==> config.mk <==
export PLATFORM = asap7
export DESIGN_NAME = mem_arbiter_flat
export DESIGN_NICKNAME = d
export VERILOG_FILES = /design/src/rtl/mem_arb_pkg.sv /design/src/rtl/rv32i_defs.sv /design/src/rtl/mem_arbiter_if.sv /design/src/rtl/mem_arb_starve_ctr.sv /design/src/rtl/mem_arbiter.sv /design/src/flat_wrapper.sv
export SDC_FILE = /design/constraint.sdc
export NUM_CORES = 1
export LEC_CHECK = 0
export BUFFER_PORTS_ARGS = -buffer_cell BUFx2_ASAP7_75t_R
export CELL_PAD_IN_SITES_DETAIL_PLACEMENT = 1
export CELL_PAD_IN_SITES_GLOBAL_PLACEMENT = 1
export CORE_MARGIN = 1.5
export CORE_UTILIZATION = 34
export CORNER = WC
export CTS_BUF_LIST = BUFx8_ASAP7_75t_R
export CTS_CLUSTER_DIAMETER = 5
export DETAILED_ROUTE_END_ITERATION = 16
export GPL_TIMING_DRIVEN = 0
export HOLD_SLACK_MARGIN = 15.0
export PLACE_DENSITY_LB_ADDON = 0.1
export SLEW_MARGIN = 15
export SYNTH_ARGS = -nofsm -noshare
export SYNTH_HDL_FRONTEND = slang
export SYNTH_HIERARCHICAL = 1
export SYNTH_MINIMUM_KEEP_SIZE = 0
export SYNTH_SLANG_ARGS = --single-unit
==> constraint.sdc <==
# times in ps, capacitances in fF
create_clock -name clk -period 270 [get_ports clk]
set_input_delay 13.5 -clock clk [delete_from_list [all_inputs] [get_ports clk]]
set_output_delay 13.5 -clock clk [all_outputs]
set_load 1 [all_outputs]
==> src/rtl/mem_arb_pkg.sv <==
// Types shared by the unified-memory arbiter and its starvation guard.
package mem_arb_pkg;

    typedef enum logic {
        ARB_D_PRIO  = 1'b0,
        ARB_I_FORCE = 1'b1
    } arb_state_t;

    typedef enum logic [1:0] {
        RESP_NONE = 2'd0,
        RESP_I    = 2'd1,
        RESP_D    = 2'd2
    } resp_tag_t;

endpackage

==> src/rtl/rv32i_defs.sv <==
// Memory access-mode encodings shared by the core and every memory-side block.
package rv32i_defs;

    localparam int MEMORY_MODE_WIDTH = 2;

    localparam logic [MEMORY_MODE_WIDTH-1:0] BYTE_MEMORY_MODE = 2'd0;
    localparam logic [MEMORY_MODE_WIDTH-1:0] HALF_MEMORY_MODE = 2'd1;
    localparam logic [MEMORY_MODE_WIDTH-1:0] WORD_MEMORY_MODE = 2'd2;

endpackage

==> src/rtl/mem_arbiter_if.sv <==
// Fetch port, data port and memory command bus of the unified-memory arbiter.
interface mem_arbiter_if #(
    parameter int ADDR_WIDTH = 32,
    parameter int DATA_WIDTH = 32,
    parameter int MODE_WIDTH = rv32i_defs::MEMORY_MODE_WIDTH
);
    logic                  i_req;
    logic [ADDR_WIDTH-1:0] i_addr;
    logic                  i_gnt;
    logic                  i_rvalid;
    logic [DATA_WIDTH-1:0] i_rdata;

    logic                  d_req;
    logic                  d_we;
    logic [MODE_WIDTH-1:0] d_mode;
    logic [ADDR_WIDTH-1:0] d_addr;
    logic [DATA_WIDTH-1:0] d_wdata;
    logic                  d_gnt;
    logic                  d_rvalid;
    logic [DATA_WIDTH-1:0] d_rdata;

    logic                  mem_read;
    logic                  mem_write;
    logic [MODE_WIDTH-1:0] mem_mode;
    logic [ADDR_WIDTH-1:0] mem_addr;
    logic [DATA_WIDTH-1:0] mem_wdata;
    logic [DATA_WIDTH-1:0] mem_rdata;

    // Requesters plus memory: drives requests and read data.
    modport master (
        output i_req, i_addr, d_req, d_we, d_mode, d_addr, d_wdata, mem_rdata,
        input  i_gnt, i_rvalid, i_rdata, d_gnt, d_rvalid, d_rdata,
        input  mem_read, mem_write, mem_mode, mem_addr, mem_wdata
    );

    modport slave (
        input  i_req, i_addr, d_req, d_we, d_mode, d_addr, d_wdata, mem_rdata,
        output i_gnt, i_rvalid, i_rdata, d_gnt, d_rvalid, d_rdata,
        output mem_read, mem_write, mem_mode, mem_addr, mem_wdata
    );
endinterface

==> src/rtl/mem_arb_starve_ctr.sv <==
// Fetch starvation guard: counts denied fetch cycles and forces one fetch grant
// through after MAX_WAIT of them.
module mem_arb_starve_ctr
    import mem_arb_pkg::*;
#(
    parameter int MAX_WAIT = 4
) (
    input  logic clk,
    input  logic rst,
    input  logic i_req_i,
    input  logic i_gnt_i,
    output logic force_o
);
    localparam int CW = $clog2(MAX_WAIT + 1);
    localparam logic [CW-1:0] WAIT_MAX = CW'(MAX_WAIT);

    arb_state_t    state_q;
    logic [CW-1:0] wait_cnt_q;
    logic          force_q;

    always_ff @(posedge clk) begin
        if (rst) begin
            state_q    <= ARB_D_PRIO;
            wait_cnt_q <= '0;
            force_q    <= 1'b0;
        end else begin
            if (!i_req_i || i_gnt_i)
                wait_cnt_q <= '0;
            else if (wait_cnt_q != WAIT_MAX)
                wait_cnt_q <= wait_cnt_q + 1'b1;

            case (state_q)
                ARB_D_PRIO: begin
                    if (wait_cnt_q == WAIT_MAX) begin
                        state_q <= ARB_I_FORCE;
                        force_q <= 1'b1;
                    end
                end
                ARB_I_FORCE: begin
                    // Exactly one cycle of fetch priority per expiry.
                    state_q <= ARB_D_PRIO;
                    force_q <= 1'b0;
                end
                default: begin
                    state_q <= ARB_D_PRIO;
                    force_q <= 1'b0;
                end
            endcase
        end
    end

    assign force_o = force_q;
endmodule

==> src/rtl/mem_arbiter.sv <==
// Shares one single-ported memory between instruction fetch and data load/store.
// Optional fetch starvation guard: define MEM_ARB_STARVE_GUARD_EN.
module mem_arbiter
    import rv32i_defs::*;
    import mem_arb_pkg::*;
#(
    parameter int ADDR_WIDTH = 32,
    parameter int DATA_WIDTH = 32,
    parameter int MODE_WIDTH = MEMORY_MODE_WIDTH,
    parameter int MAX_WAIT   = 4
) (
    input  logic         clk,
    input  logic         rst,
    mem_arbiter_if.slave bus
);
    localparam logic [MODE_WIDTH-1:0] MODE_WORD = MODE_WIDTH'(WORD_MEMORY_MODE);

    if (MAX_WAIT < 1) begin : g_bad_max_wait
        $error("mem_arbiter: MAX_WAIT must be >= 1");
    end

    logic force_i;
    logic i_gnt, d_gnt;

`ifdef MEM_ARB_STARVE_GUARD_EN
    mem_arb_starve_ctr #(.MAX_WAIT(MAX_WAIT)) u_starve (
        .clk     (clk),
        .rst     (rst),
        .i_req_i (bus.i_req),
        .i_gnt_i (i_gnt),
        .force_o (force_i)
    );
`else
    assign force_i = 1'b0;
`endif

    always_comb begin
        i_gnt = 1'b0;
        d_gnt = 1'b0;
        if (!rst) begin
            if (force_i) begin
                if (bus.i_req)      i_gnt = 1'b1;
                else if (bus.d_req) d_gnt = 1'b1;
            end else begin
                if (bus.d_req)      d_gnt = 1'b1;
                else if (bus.i_req) i_gnt = 1'b1;
            end
        end
    end

    logic                  mem_read_d,  mem_read_q;
    logic                  mem_write_d, mem_write_q;
    logic [MODE_WIDTH-1:0] mem_mode_d,  mem_mode_q;
    logic [ADDR_WIDTH-1:0] mem_addr_d,  mem_addr_q;
    logic [DATA_WIDTH-1:0] mem_wdata_d, mem_wdata_q;
    resp_tag_t             cmd_tag_d,   cmd_tag_q;
    resp_tag_t             resp_d,      resp_q;

    always_comb begin
        mem_read_d  = 1'b0;
        mem_write_d = 1'b0;
        mem_mode_d  = mem_mode_q;
        mem_addr_d  = mem_addr_q;
        mem_wdata_d = mem_wdata_q;
        cmd_tag_d   = cmd_tag_q;
        if (d_gnt) begin
            mem_read_d  = !bus.d_we;
            mem_write_d = bus.d_we;
            mem_mode_d  = bus.d_mode;
            mem_addr_d  = bus.d_addr;
            mem_wdata_d = bus.d_wdata;
            cmd_tag_d   = RESP_D;
        end else if (i_gnt) begin
            mem_read_d  = 1'b1;
            mem_mode_d  = MODE_WORD;
            mem_addr_d  = bus.i_addr;
            cmd_tag_d   = RESP_I;
        end
        // Memory returns data the cycle after it samples mem_read.
        resp_d = mem_read_q ? cmd_tag_q : RESP_NONE;
    end

    always_ff @(posedge clk) begin
        if (rst) begin
            mem_read_q  <= 1'b0;
            mem_write_q <= 1'b0;
            mem_mode_q  <= MODE_WORD;
            mem_addr_q  <= '0;
            mem_wdata_q <= '0;
            cmd_tag_q   <= RESP_NONE;
            resp_q      <= RESP_NONE;
        end else begin
            mem_read_q  <= mem_read_d;
            mem_write_q <= mem_write_d;
            mem_mode_q  <= mem_mode_d;
            mem_addr_q  <= mem_addr_d;
            mem_wdata_q <= mem_wdata_d;
            cmd_tag_q   <= cmd_tag_d;
            resp_q      <= resp_d;
        end
    end

    assign bus.i_gnt     = i_gnt;
    assign bus.d_gnt     = d_gnt;
    assign bus.mem_read  = mem_read_q;
    assign bus.mem_write = mem_write_q;
    assign bus.mem_mode  = mem_mode_q;
    assign bus.mem_addr  = mem_addr_q;
    assign bus.mem_wdata = mem_wdata_q;
    assign bus.i_rvalid  = (resp_q == RESP_I);
    assign bus.d_rvalid  = (resp_q == RESP_D);
    assign bus.i_rdata   = bus.mem_rdata;
    assign bus.d_rdata   = bus.mem_rdata;
endmodule

==> src/flat_wrapper.sv <==
// flat-port wrapper written by rule: the top's interface ports become plain ports
module mem_arbiter_flat import rv32i_defs::*; import mem_arb_pkg::*;
#(
    parameter int ADDR_WIDTH = 32,
    parameter int DATA_WIDTH = 32,
    parameter int MODE_WIDTH = MEMORY_MODE_WIDTH,
    parameter int MAX_WAIT   = 4
)
  (clk, rst, bus_i_req, bus_i_addr, bus_d_req, bus_d_we, bus_d_mode, bus_d_addr, bus_d_wdata, bus_mem_rdata, bus_i_gnt, bus_i_rvalid, bus_i_rdata, bus_d_gnt, bus_d_rvalid, bus_d_rdata, bus_mem_read, bus_mem_write, bus_mem_mode, bus_mem_addr, bus_mem_wdata);
  mem_arbiter_if #(.ADDR_WIDTH(ADDR_WIDTH), .DATA_WIDTH(DATA_WIDTH), .MODE_WIDTH(MODE_WIDTH)) bus_i ();
  input  logic clk;
  input  logic rst;
  input wire logic [$bits(bus_i.i_req)-1:0] bus_i_req;
  input wire logic [$bits(bus_i.i_addr)-1:0] bus_i_addr;
  input wire logic [$bits(bus_i.d_req)-1:0] bus_d_req;
  input wire logic [$bits(bus_i.d_we)-1:0] bus_d_we;
  input wire logic [$bits(bus_i.d_mode)-1:0] bus_d_mode;
  input wire logic [$bits(bus_i.d_addr)-1:0] bus_d_addr;
  input wire logic [$bits(bus_i.d_wdata)-1:0] bus_d_wdata;
  input wire logic [$bits(bus_i.mem_rdata)-1:0] bus_mem_rdata;
  output wire logic [$bits(bus_i.i_gnt)-1:0] bus_i_gnt;
  output wire logic [$bits(bus_i.i_rvalid)-1:0] bus_i_rvalid;
  output wire logic [$bits(bus_i.i_rdata)-1:0] bus_i_rdata;
  output wire logic [$bits(bus_i.d_gnt)-1:0] bus_d_gnt;
  output wire logic [$bits(bus_i.d_rvalid)-1:0] bus_d_rvalid;
  output wire logic [$bits(bus_i.d_rdata)-1:0] bus_d_rdata;
  output wire logic [$bits(bus_i.mem_read)-1:0] bus_mem_read;
  output wire logic [$bits(bus_i.mem_write)-1:0] bus_mem_write;
  output wire logic [$bits(bus_i.mem_mode)-1:0] bus_mem_mode;
  output wire logic [$bits(bus_i.mem_addr)-1:0] bus_mem_addr;
  output wire logic [$bits(bus_i.mem_wdata)-1:0] bus_mem_wdata;
  assign bus_i.i_req = bus_i_req;
  assign bus_i.i_addr = bus_i_addr;
  assign bus_i.d_req = bus_d_req;
  assign bus_i.d_we = bus_d_we;
  assign bus_i.d_mode = bus_d_mode;
  assign bus_i.d_addr = bus_d_addr;
  assign bus_i.d_wdata = bus_d_wdata;
  assign bus_i.mem_rdata = bus_mem_rdata;
  assign bus_i_gnt = bus_i.i_gnt;
  assign bus_i_rvalid = bus_i.i_rvalid;
  assign bus_i_rdata = bus_i.i_rdata;
  assign bus_d_gnt = bus_i.d_gnt;
  assign bus_d_rvalid = bus_i.d_rvalid;
  assign bus_d_rdata = bus_i.d_rdata;
  assign bus_mem_read = bus_i.mem_read;
  assign bus_mem_write = bus_i.mem_write;
  assign bus_mem_mode = bus_i.mem_mode;
  assign bus_mem_addr = bus_i.mem_addr;
  assign bus_mem_wdata = bus_i.mem_wdata;
  mem_arbiter #(.ADDR_WIDTH(ADDR_WIDTH), .DATA_WIDTH(DATA_WIDTH), .MODE_WIDTH(MODE_WIDTH), .MAX_WAIT(MAX_WAIT)) u_core (.clk(clk), .rst(rst), .bus(bus_i));
endmodule
==> results.toml, run 1 <==
[global_routing]
grt_pass1_wl_mm = 2.88
grt_pass1_vias = 5603
grt_max_degree = 12
track_usage_pct = 8.57
grt-ovfl-total = 0

[power_and_ir_drop]
leakage_nw = 1160
ir_worst_vdd_mv = 2.58
power_density_nw_per_um2 = 7560

[sta]
setup_slack_ps = 16.8
setup_violations = 0
fin_tns_setup_ps = 0
rsz0062_at_grt = "false"
min_period_over_period_pct = 93.8
slew_viol_final = 0
maxSlewHeadroom_pct = 74.9
fmax_mhz = 3950
period_minus_slack_ps = 253
hold_viol_final = 0
skew_ps = 0.358
worst_slew_pin_slew_ps = 80.3

[logic_synthesis]
yosysTopAreaCellShare_pct = 34.9
avgSynthCellArea_sq_um = 0.117
yosysWarningCount = 33
seq_area_frac_synth_pct = 34.9
yosysTopAreaCell = "DFFHQNx1"
synthCells = 516
ys_ff_latch = 72
yosys-top-cells-area = "DFFHQNx1 (35%), BUFx2 (13%), OA211x2 (13%)"
synth.distinct_cells = 21
syn-num-nets = 651
syn_area_sq_um = 60.2

[floorplan]
core-area_sq_um = 172
fp.dieArea_sq_um = 266
die_w_microns = 16.3
die_y_microns = 16.3
ios = 271
rows = 48
initial_utilization_pct = 35.0

[critical_path]
crit_type = "input port to primary output"
path_max_fanout = 10
timing.critical_path.to_type = "primary output"
cp-start-kind = "input port"
cp.required_ps = 257
crit_arrival_ps = 240

[finish]
layout-drive-gt1-share_pct = 69.7
mostFrequentLayoutCell = "BUFx2"
final_cell_mix = "BUFx2 (420), INVx1 (75), DFFHQNx1 (72)"
area_growth_pct = 45.7
antenna_cells = 0
fin_nets = 972
fillers = 1349
fin_cells = 938
stdcell_area_sq_um = 87.7

[placed_design]
hpwl_mm = 1.48
io_buffers = 236
placed_area_sq_um = 80.2
post-place-ws_ps = -23.8
dp_cells = 848
gp_congestion = 0.548

[drt]
first_iter_violations = 36
drc = 0
num_vias = 5246
ant_nets = 0
wl_per_cell_microns = 2.00
dr.pass1.iters = 4
vias_per_cell = 5.59
wl_mm = 1.87

[job]
max_cap_viol_count = 0

[clock_tree]
cts_max_path_buffers = 2
cts_num_sinks = 72
clk_latency_ps = 76
cts_buffers = 9
cts_htree_levels = 3
cts_resized = 0
path_clk_slew_ps = 23
tritoncts = "built"
post-cts-setup-buffer-count = 0
cts-root-buf = "BUFx8"

[hold_path]
hold_class = "input port to register"

[outcome]
status = "finished, final reports clean"
==> worst paths after layout <==
kind | startpoint | end | slack, ps | depth (start not counted)
max | rst | bus_d_gnt | 17 | 7
min | bus_d_req | u_core/cmd_tag_q[0] | 23 | 4
max reg2reg | u_core/bus.mem_addr[0] | u_core/bus.mem_addr[0] | 31 | 4
min reg2reg | u_core/cmd_tag_q[0] | u_core/resp_q[0] | 91 | 2
==> cells by family (layout without fill, tap and decap cells) <==
kind of cell           Yosys count  after routing  synth area share (%)
AOI/OAI and AO/OA               69             69                  13.3
buffers and inverters          233            559                  31.0
DFF                             72             72                  34.9
and+or+nand+nor                142            142                  20.8
==> per-stage QoR <==
stage	hold slack, ps	util [%]	total power [mW]
finish	23.4	50.9	0.663
global route	23.5	50.9	0.687
CTS	22.2	50.9	0.670
detailed placement	49.4	46.6	0.464
global placement	48.3	46.6	0.462
floorplan	4.82	-	0.400
==> power by group <==
group          switching (mW)  total, mW  internal, mW
sequential             0.0115      0.278         0.266
clock                  0.0903      0.193         0.103
combinational          0.0674      0.192         0.123
total                   0.169      0.663         0.492
==> routing by layer <==
metal / share of wire [%] / wire [microns] / vias up / GRT usage (%)
M1: - / - / 2131 / -
M2: 35 / 650 / 2572 / 16.0
M3: 42 / 791 / 367 / 16.2
M4: 12 / 222 / 174 / 5.18
M5: 11 / 208 / 2 / 4.95
M6: 0 / 0 / 0 / 0
M7: 0 / 0 / - / 0
==> flip-flops by register name, indices dropped and copies added (netlist names) <==
register              count
u_core/cmd_tag_q          2
u_core/bus.mem_write      1
u_core/bus.mem_wdata     32
u_core/resp_q             2
u_core/bus.mem_addr      32
u_core/bus.mem_read       1
u_core/bus.mem_mode       2
==> cell usage after synthesis <==
master      n
BUFx6f     34
DFFHQNx1   72
AND3x1      1
INVx2       1
BUFx5       2
OR2x2       1
INVx1      72
BUFx3       2
BUFx12f     5
BUFx4f      6
NOR2x1     35
NAND2x1    34
OA211x2    65
OA21x2      2
OR3x1      36
BUFx2     110
AND2x4      2
AOI21x1     1
INVx3       1
AO21x1      1
AND2x2     33
==> critical path, stage by stage <==
cell,delay [ps]
BUFx2,23
BUFx2,27
BUFx2,36
INVx2,23
BUFx2,50
AND2x2,37
BUFx2,28
==> final cells by class <==
cell class	count	area, sq um	share of cell area [%]
Buffer	159	15.4	17.6
Clock buffer	10	1.75	2.00
Clock inverter	6	0.335	0.382
Inverter	74	3.28	3.74
Multi-Input combinational cell	211	20.5	23.4
Sequential cell	72	21.0	23.9
Tap cell	96	2.80	3.19
Timing Repair Buffer	310	22.6	25.8
==> what timing repair did <==
action	4_1_cts	5_1_grt
hold buffers	74	0
endpoints found under the hold margin	70	0
endpoints found under the setup margin	0	0
No activity file was read; power rests on OpenSTA's default activity.
==> run 2: changes to the inputs <==
- CORE_UTILIZATION: 34 -> 30
- clock period: 270 -> 210 ps (I/O delays scaled with it)
==> results.toml, run 2 (synthesis gave the netlist of run 1 again) <==
[critical_path]
cp_cell_sequence = "INVx1 -> AND2x2 -> BUFx3"
crit_type = "register to primary output"
r2r_cells = 4
path_max_fanout = 2
worst_path_dominant_cell_family = "flip-flops"
max_stage_delay_ps = 74
rr_startpoint = "u_core/bus.mem_wdata[5]"
timing.critical_path.to_type = "primary output"
r2r_slack_ps = -6
crit_end = "bus_d_rvalid"
slowest_stage = "DFFHQNx1"
cp.depth = 3
cp.required_ps = 200
crit_buf_inv = 2
timing.rr.end = "u_core/bus.mem_wdata[5]"
cp-start-kind = "register"
cp-startpoint = "u_core/resp_q[1]"
crit_arrival_ps = 227

[outcome]
status = "finished with violations"
violations = "setup timing"

[placed_design]
gp_congestion = 0.559
hpwl_mm = 1.53
io_buffers = 236

[clock_tree]
cts-root-buf = "BUFx8"
tritoncts = "built"
cts_buffers = 9
cts_max_path_buffers = 2
cts_htree_levels = 3
path_clk_slew_ps = 22
clk_latency_ps = 75
cts_num_sinks = 72

[power_and_ir_drop]
pwr-share-clk_pct = 28.1
p_int_uw = 633
p_sw_uw = 211
comb_power_share_pct = 29.7
power_density_nw_per_um2 = 9430
leakage_nw = 1160
pwr-share-seq_pct = 42.1
ir_worst_vdd_mv = 4.01
swShare_pct = 25.0
finalPower_uw = 846

[sta]
hold_viol_final = 0
min_period_over_period_pct = 113
fmax_mhz = 4220
whs_ps = 25.2
setup_violations = 75
worst_slew_pin_slew_ps = 74.8
maxSlewHeadroom_pct = 76.6
period_minus_slack_ps = 237
setup_slack_ps = -27.2
rsz0062_at_grt = "true"
skew_ps = 3.43
slew_viol_final = 0

[finish]
layout-drive-gt1-share_pct = 70.7
fin_nets = 1003
area_growth_pct = 49.0
fin_util_pct = 45.2
final_cell_mix = "BUFx2 (377), BUFx3 (107), INVx1 (75)"
mostFrequentLayoutCell = "BUFx2"
antenna_cells = 0

[drt]
drc = 0
wl_mm = 1.96
wl_per_cell_microns = 2.01
dr.pass1.iters = 3
first_iter_violations = 65
vias_per_cell = 5.56
ant_nets = 0
num_vias = 5417

[global_routing]
grt_pass1_vias = 5826
track_usage_pct = 7.86
grt-ovfl-total = 0
grt_pass1_wl_mm = 2.98
grt_max_degree = 11

[floorplan]
rows = 52
initial_utilization_pct = 30.3
die_w_microns = 17.2
die_y_microns = 17.2
fp.dieArea_sq_um = 295
ios = 271
core-area_sq_um = 199

[hold_path]
hold_class = "input port to register"

[job]
max_cap_viol_count = 0
==> run 2: layout make-up <==
type	count	area (sq um)
flip-flops and latches	72	21.0
clock inverters	4	0.190
inverters	74	3.31
clock buffers	10	1.75
repair buffers	397	30.4
multi-input cells	211	20.5
well taps	104	3.03
fillers	1460	109
plain buffers	103	9.51
==> run 2: worst min-delay path by stage <==
stage,startpoint,endpoint,slack (ps),cells past startpoint
global placement,rst,u_core/bus.mem_mode[0],46,2
global route,bus_d_mode[0],u_core/bus.mem_mode[0],23,5
detailed placement,rst,u_core/bus.mem_mode[0],47,2
finish,bus_d_mode[0],u_core/bus.mem_mode[0],25,5
CTS,bus_d_mode[0],u_core/bus.mem_mode[0],22,5
floorplan,rst,u_core/bus.mem_mode[0],2,1
==> run 2: power by group through the flow <==
stage               Sequential [mW]  Clock [mW]  Combinational (mW)
finish                        0.356       0.238               0.252
global route                  0.357       0.255               0.266
CTS                           0.356       0.245               0.255
detailed placement            0.367           0               0.232
global placement              0.366           0               0.230
floorplan                     0.365           0               0.151
==> run 2: worst min-delay path: stages <==
cell and delay (ps):
BUFx2 23, BUFx2 27, NAND2x1 18, AOI21x1 15
BUFx2 28
==> run 2: stage by stage <==
step | setup slack (ps) | instances | instance area, sq um | setup TNS (ps)
finish | -27.2 | 975 | 89.7 | -642
global route | -40.4 | 975 | 89.7 | -1509
CTS | -32.3 | 969 | 89.4 | -966
detailed placement | -75.6 | 856 | 80.9 | -2453
global placement | -77.2 | 856 | 80.9 | -2425
floorplan | -16.7 | 516 | 60.7 | -532
==> run 2: repair_timing <==
action,4_1_cts,5_1_grt
setup endpoints to repair,102,126
hold buffers,106,24
hold endpoints to repair,71,24
setup buffers,25,6
pin swaps,50,84
gates resized for setup,107,9
==> run 2: routing by layer <==
metal	up-vias	global-route usage (%)	wire length, microns
M1	2191	-	-
M2	2701	14.6	704
M3	366	15.4	870
M4	157	4.56	215
M5	2	4.05	164
M6	0	0	0
M7	-	0	0
==> run 3: changes to the inputs <==
- ABC_AREA: default -> 1
- CORE_UTILIZATION: 30 -> 32
- CTS_CLUSTER_DIAMETER: 5 -> 15
==> results.toml, run 3 <==
[clock_tree]
path_clk_slew_ps = 24
tritoncts = "built"
cts_num_sinks = 72
cts-root-buf = "BUFx8"
cts_buffers = 9
clk_latency_ps = 76
cts_max_path_buffers = 2
cts_htree_levels = 3

[drt]
wl_per_cell_microns = 2.04
drt-m2-wl_microns = 750
m3_wirelength_mm = 1.11
num_vias = 6229
drc = 0
wl_mm = 2.30
dr_wl_m4_microns = 257
dr.pass1.iters = 4
vias_per_cell = 5.53
ant_nets = 0
first_iter_violations = 74

[global_routing]
m2_usage_pct = 16.1
grt_pass1_wl_mm = 3.44
grt_max_degree = 14
grtUsagem4_pct = 5.17
track_usage_pct = 9.01
grt_util_m3_pct = 18.5
grt-ovfl-total = 0
grt.busiest_layer = "M3"
grt_pass1_vias = 6586

[finish]
area_growth_pct = 64.9
layout-drive-gt1-share_pct = 65.6
antenna_cells = 0
fin_nets = 1153
stdcell_area_sq_um = 108
fin_cells = 1127
mostFrequentLayoutCell = "BUFx2"
final_cell_mix = "BUFx2 (470), INVx1 (135), BUFx3 (91)"
fin_util_pct = 54.0
fillers = 1609

[outcome]
status = "finished with violations"
violations = "setup timing"

[logic_synthesis]
syn_area_sq_um = 65.5
yosysTopAreaCell = "DFFHQNx1"
synth.distinct_cells = 23
synth.most_common_cell = "INVx1"
seq_area_frac_synth_pct = 32.0
ys_ff_latch = 72
syn-num-nets = 656
synthArstFlopShare_pct = 0
avgSynthCellArea_sq_um = 0.126
yosys-top-cells-area = "DFFHQNx1 (32%), AOI21x1 (12%), AO31x2 (11%)"
synth_commonest_cells = "INVx1 (137), BUFx2 (76), DFFHQNx1 (72)"
synthCells = 521
synthFlopType = "DFFHQNx1"
yosysWarningCount = 33
yosysTopAreaCellShare_pct = 32.0

[placed_design]
post-place-ws_ps = -33.1
hpwl_mm = 1.56
dp_cells = 861
io_buffers = 236
placed_area_sq_um = 85.7
gp_congestion = 0.561

[critical_path]
cp.required_ps = 200
timing.critical_path.to_type = "primary output"
crit_type = "register to primary output"
cp-start-kind = "register"
crit_arrival_ps = 233
path_max_fanout = 2

[floorplan]
ios = 271
die_y_microns = 17.3
initial_utilization_pct = 32.7
die_w_microns = 17.3
rows = 52
core-area_sq_um = 200
fp.dieArea_sq_um = 300

[sta]
whs_ps = 16.6
rsz0062_at_grt = "true"
maxSlewHeadroom_pct = 69.1
skew_ps = 0.221
setup_violations = 77
fin_tns_setup_ps = -629
slew_viol_final = 0
fmax_mhz = 4110
worst_slew_pin_slew_ps = 98.8
setup_slack_ps = -33.4
period_minus_slack_ps = 243
hold_viol_final = 0
min_period_over_period_pct = 116

[hold_path]
hold_class = "input port to register"

[power_and_ir_drop]
finalPower_uw = 933
leakage_nw = 1330
power_density_nw_per_um2 = 8640
ir_worst_vdd_mv = 4.34

[job]
max_cap_viol_count = 0
run 3: cell types whose count changed in the layout (fill, tap and decap cells not counted), sizes merged, moves of 33 or more:
cell   previous run  this run
OR3              36         0
AND2             35         2
INV              78       147
OA211            65         0
AOI21             1        66
BUF             510       594
run 3: worst max-delay path: stages, from the launching register on:
cell	delay, ps
DFFHQNx1	74
INVx1	24
AND2x2	33
BUFx3	24
run 3: report_power, final:
| part | internal [mW] | switching, mW |
|---|---|---|
| clock network | 0.137 | 0.126 |
| logic | 0.181 | 0.134 |
| registers | 0.343 | 0.0102 |
run 3: path summary, 6_finish.rpt:
path | cells after the start | end | slack, ps | startpoint
min reg2reg | 2 | u_core/resp_q[0] | 91 | u_core/cmd_tag_q[0]
min | 6 | u_core/bus.mem_addr[2] | 17 | bus_i_addr[2]
max reg2reg | 4 | u_core/bus.mem_addr[26] | -5 | u_core/bus.mem_addr[26]
max | 3 | bus_d_rvalid | -33 | u_core/resp_q[1]
run 3: final cells by class:
type	count	area, sq um	share of cell area, %
Clock inverter	6	0.525	0.486
Timing Repair Buffer	486	37.1	34.3
Inverter	141	6.31	5.85
Tap cell	104	3.03	2.81
Multi-Input combinational cell	210	29.2	27.1
Sequential cell	72	21.0	19.4
Clock buffer	10	1.75	1.62
Buffer	98	9.07	8.40
run 3: what timing repair did:
action,in CTS,in global routing
hold buffers,180,3
setup endpoints to repair,69,93
setup buffers,44,26
pin swaps,0,0
endpoints found under the hold margin,70,5
gates resized for setup,69,32
run 3: logic make-up (layout without fill, tap and decap cells):
kind of cell | Yosys count | after routing | share of synthesized area (%)
and+or+nand+nor | 76 | 76 | 13.8
AOI/OAI and AO/OA | 134 | 134 | 30.8
buffers and inverters | 239 | 741 | 23.3
DFF | 72 | 72 | 32.0
run 3: metal layers:
| metal | vias to the layer above | part of all wire (%) |
|---|---|---|
| M4 | 170 | 11 |
| M3 | 408 | 48 |
| M2 | 3096 | 33 |
| M7 | - | 0 |
| M1 | 2555 | - |
| M6 | 0 | 0 |
| M5 | 0 | 7.6 |
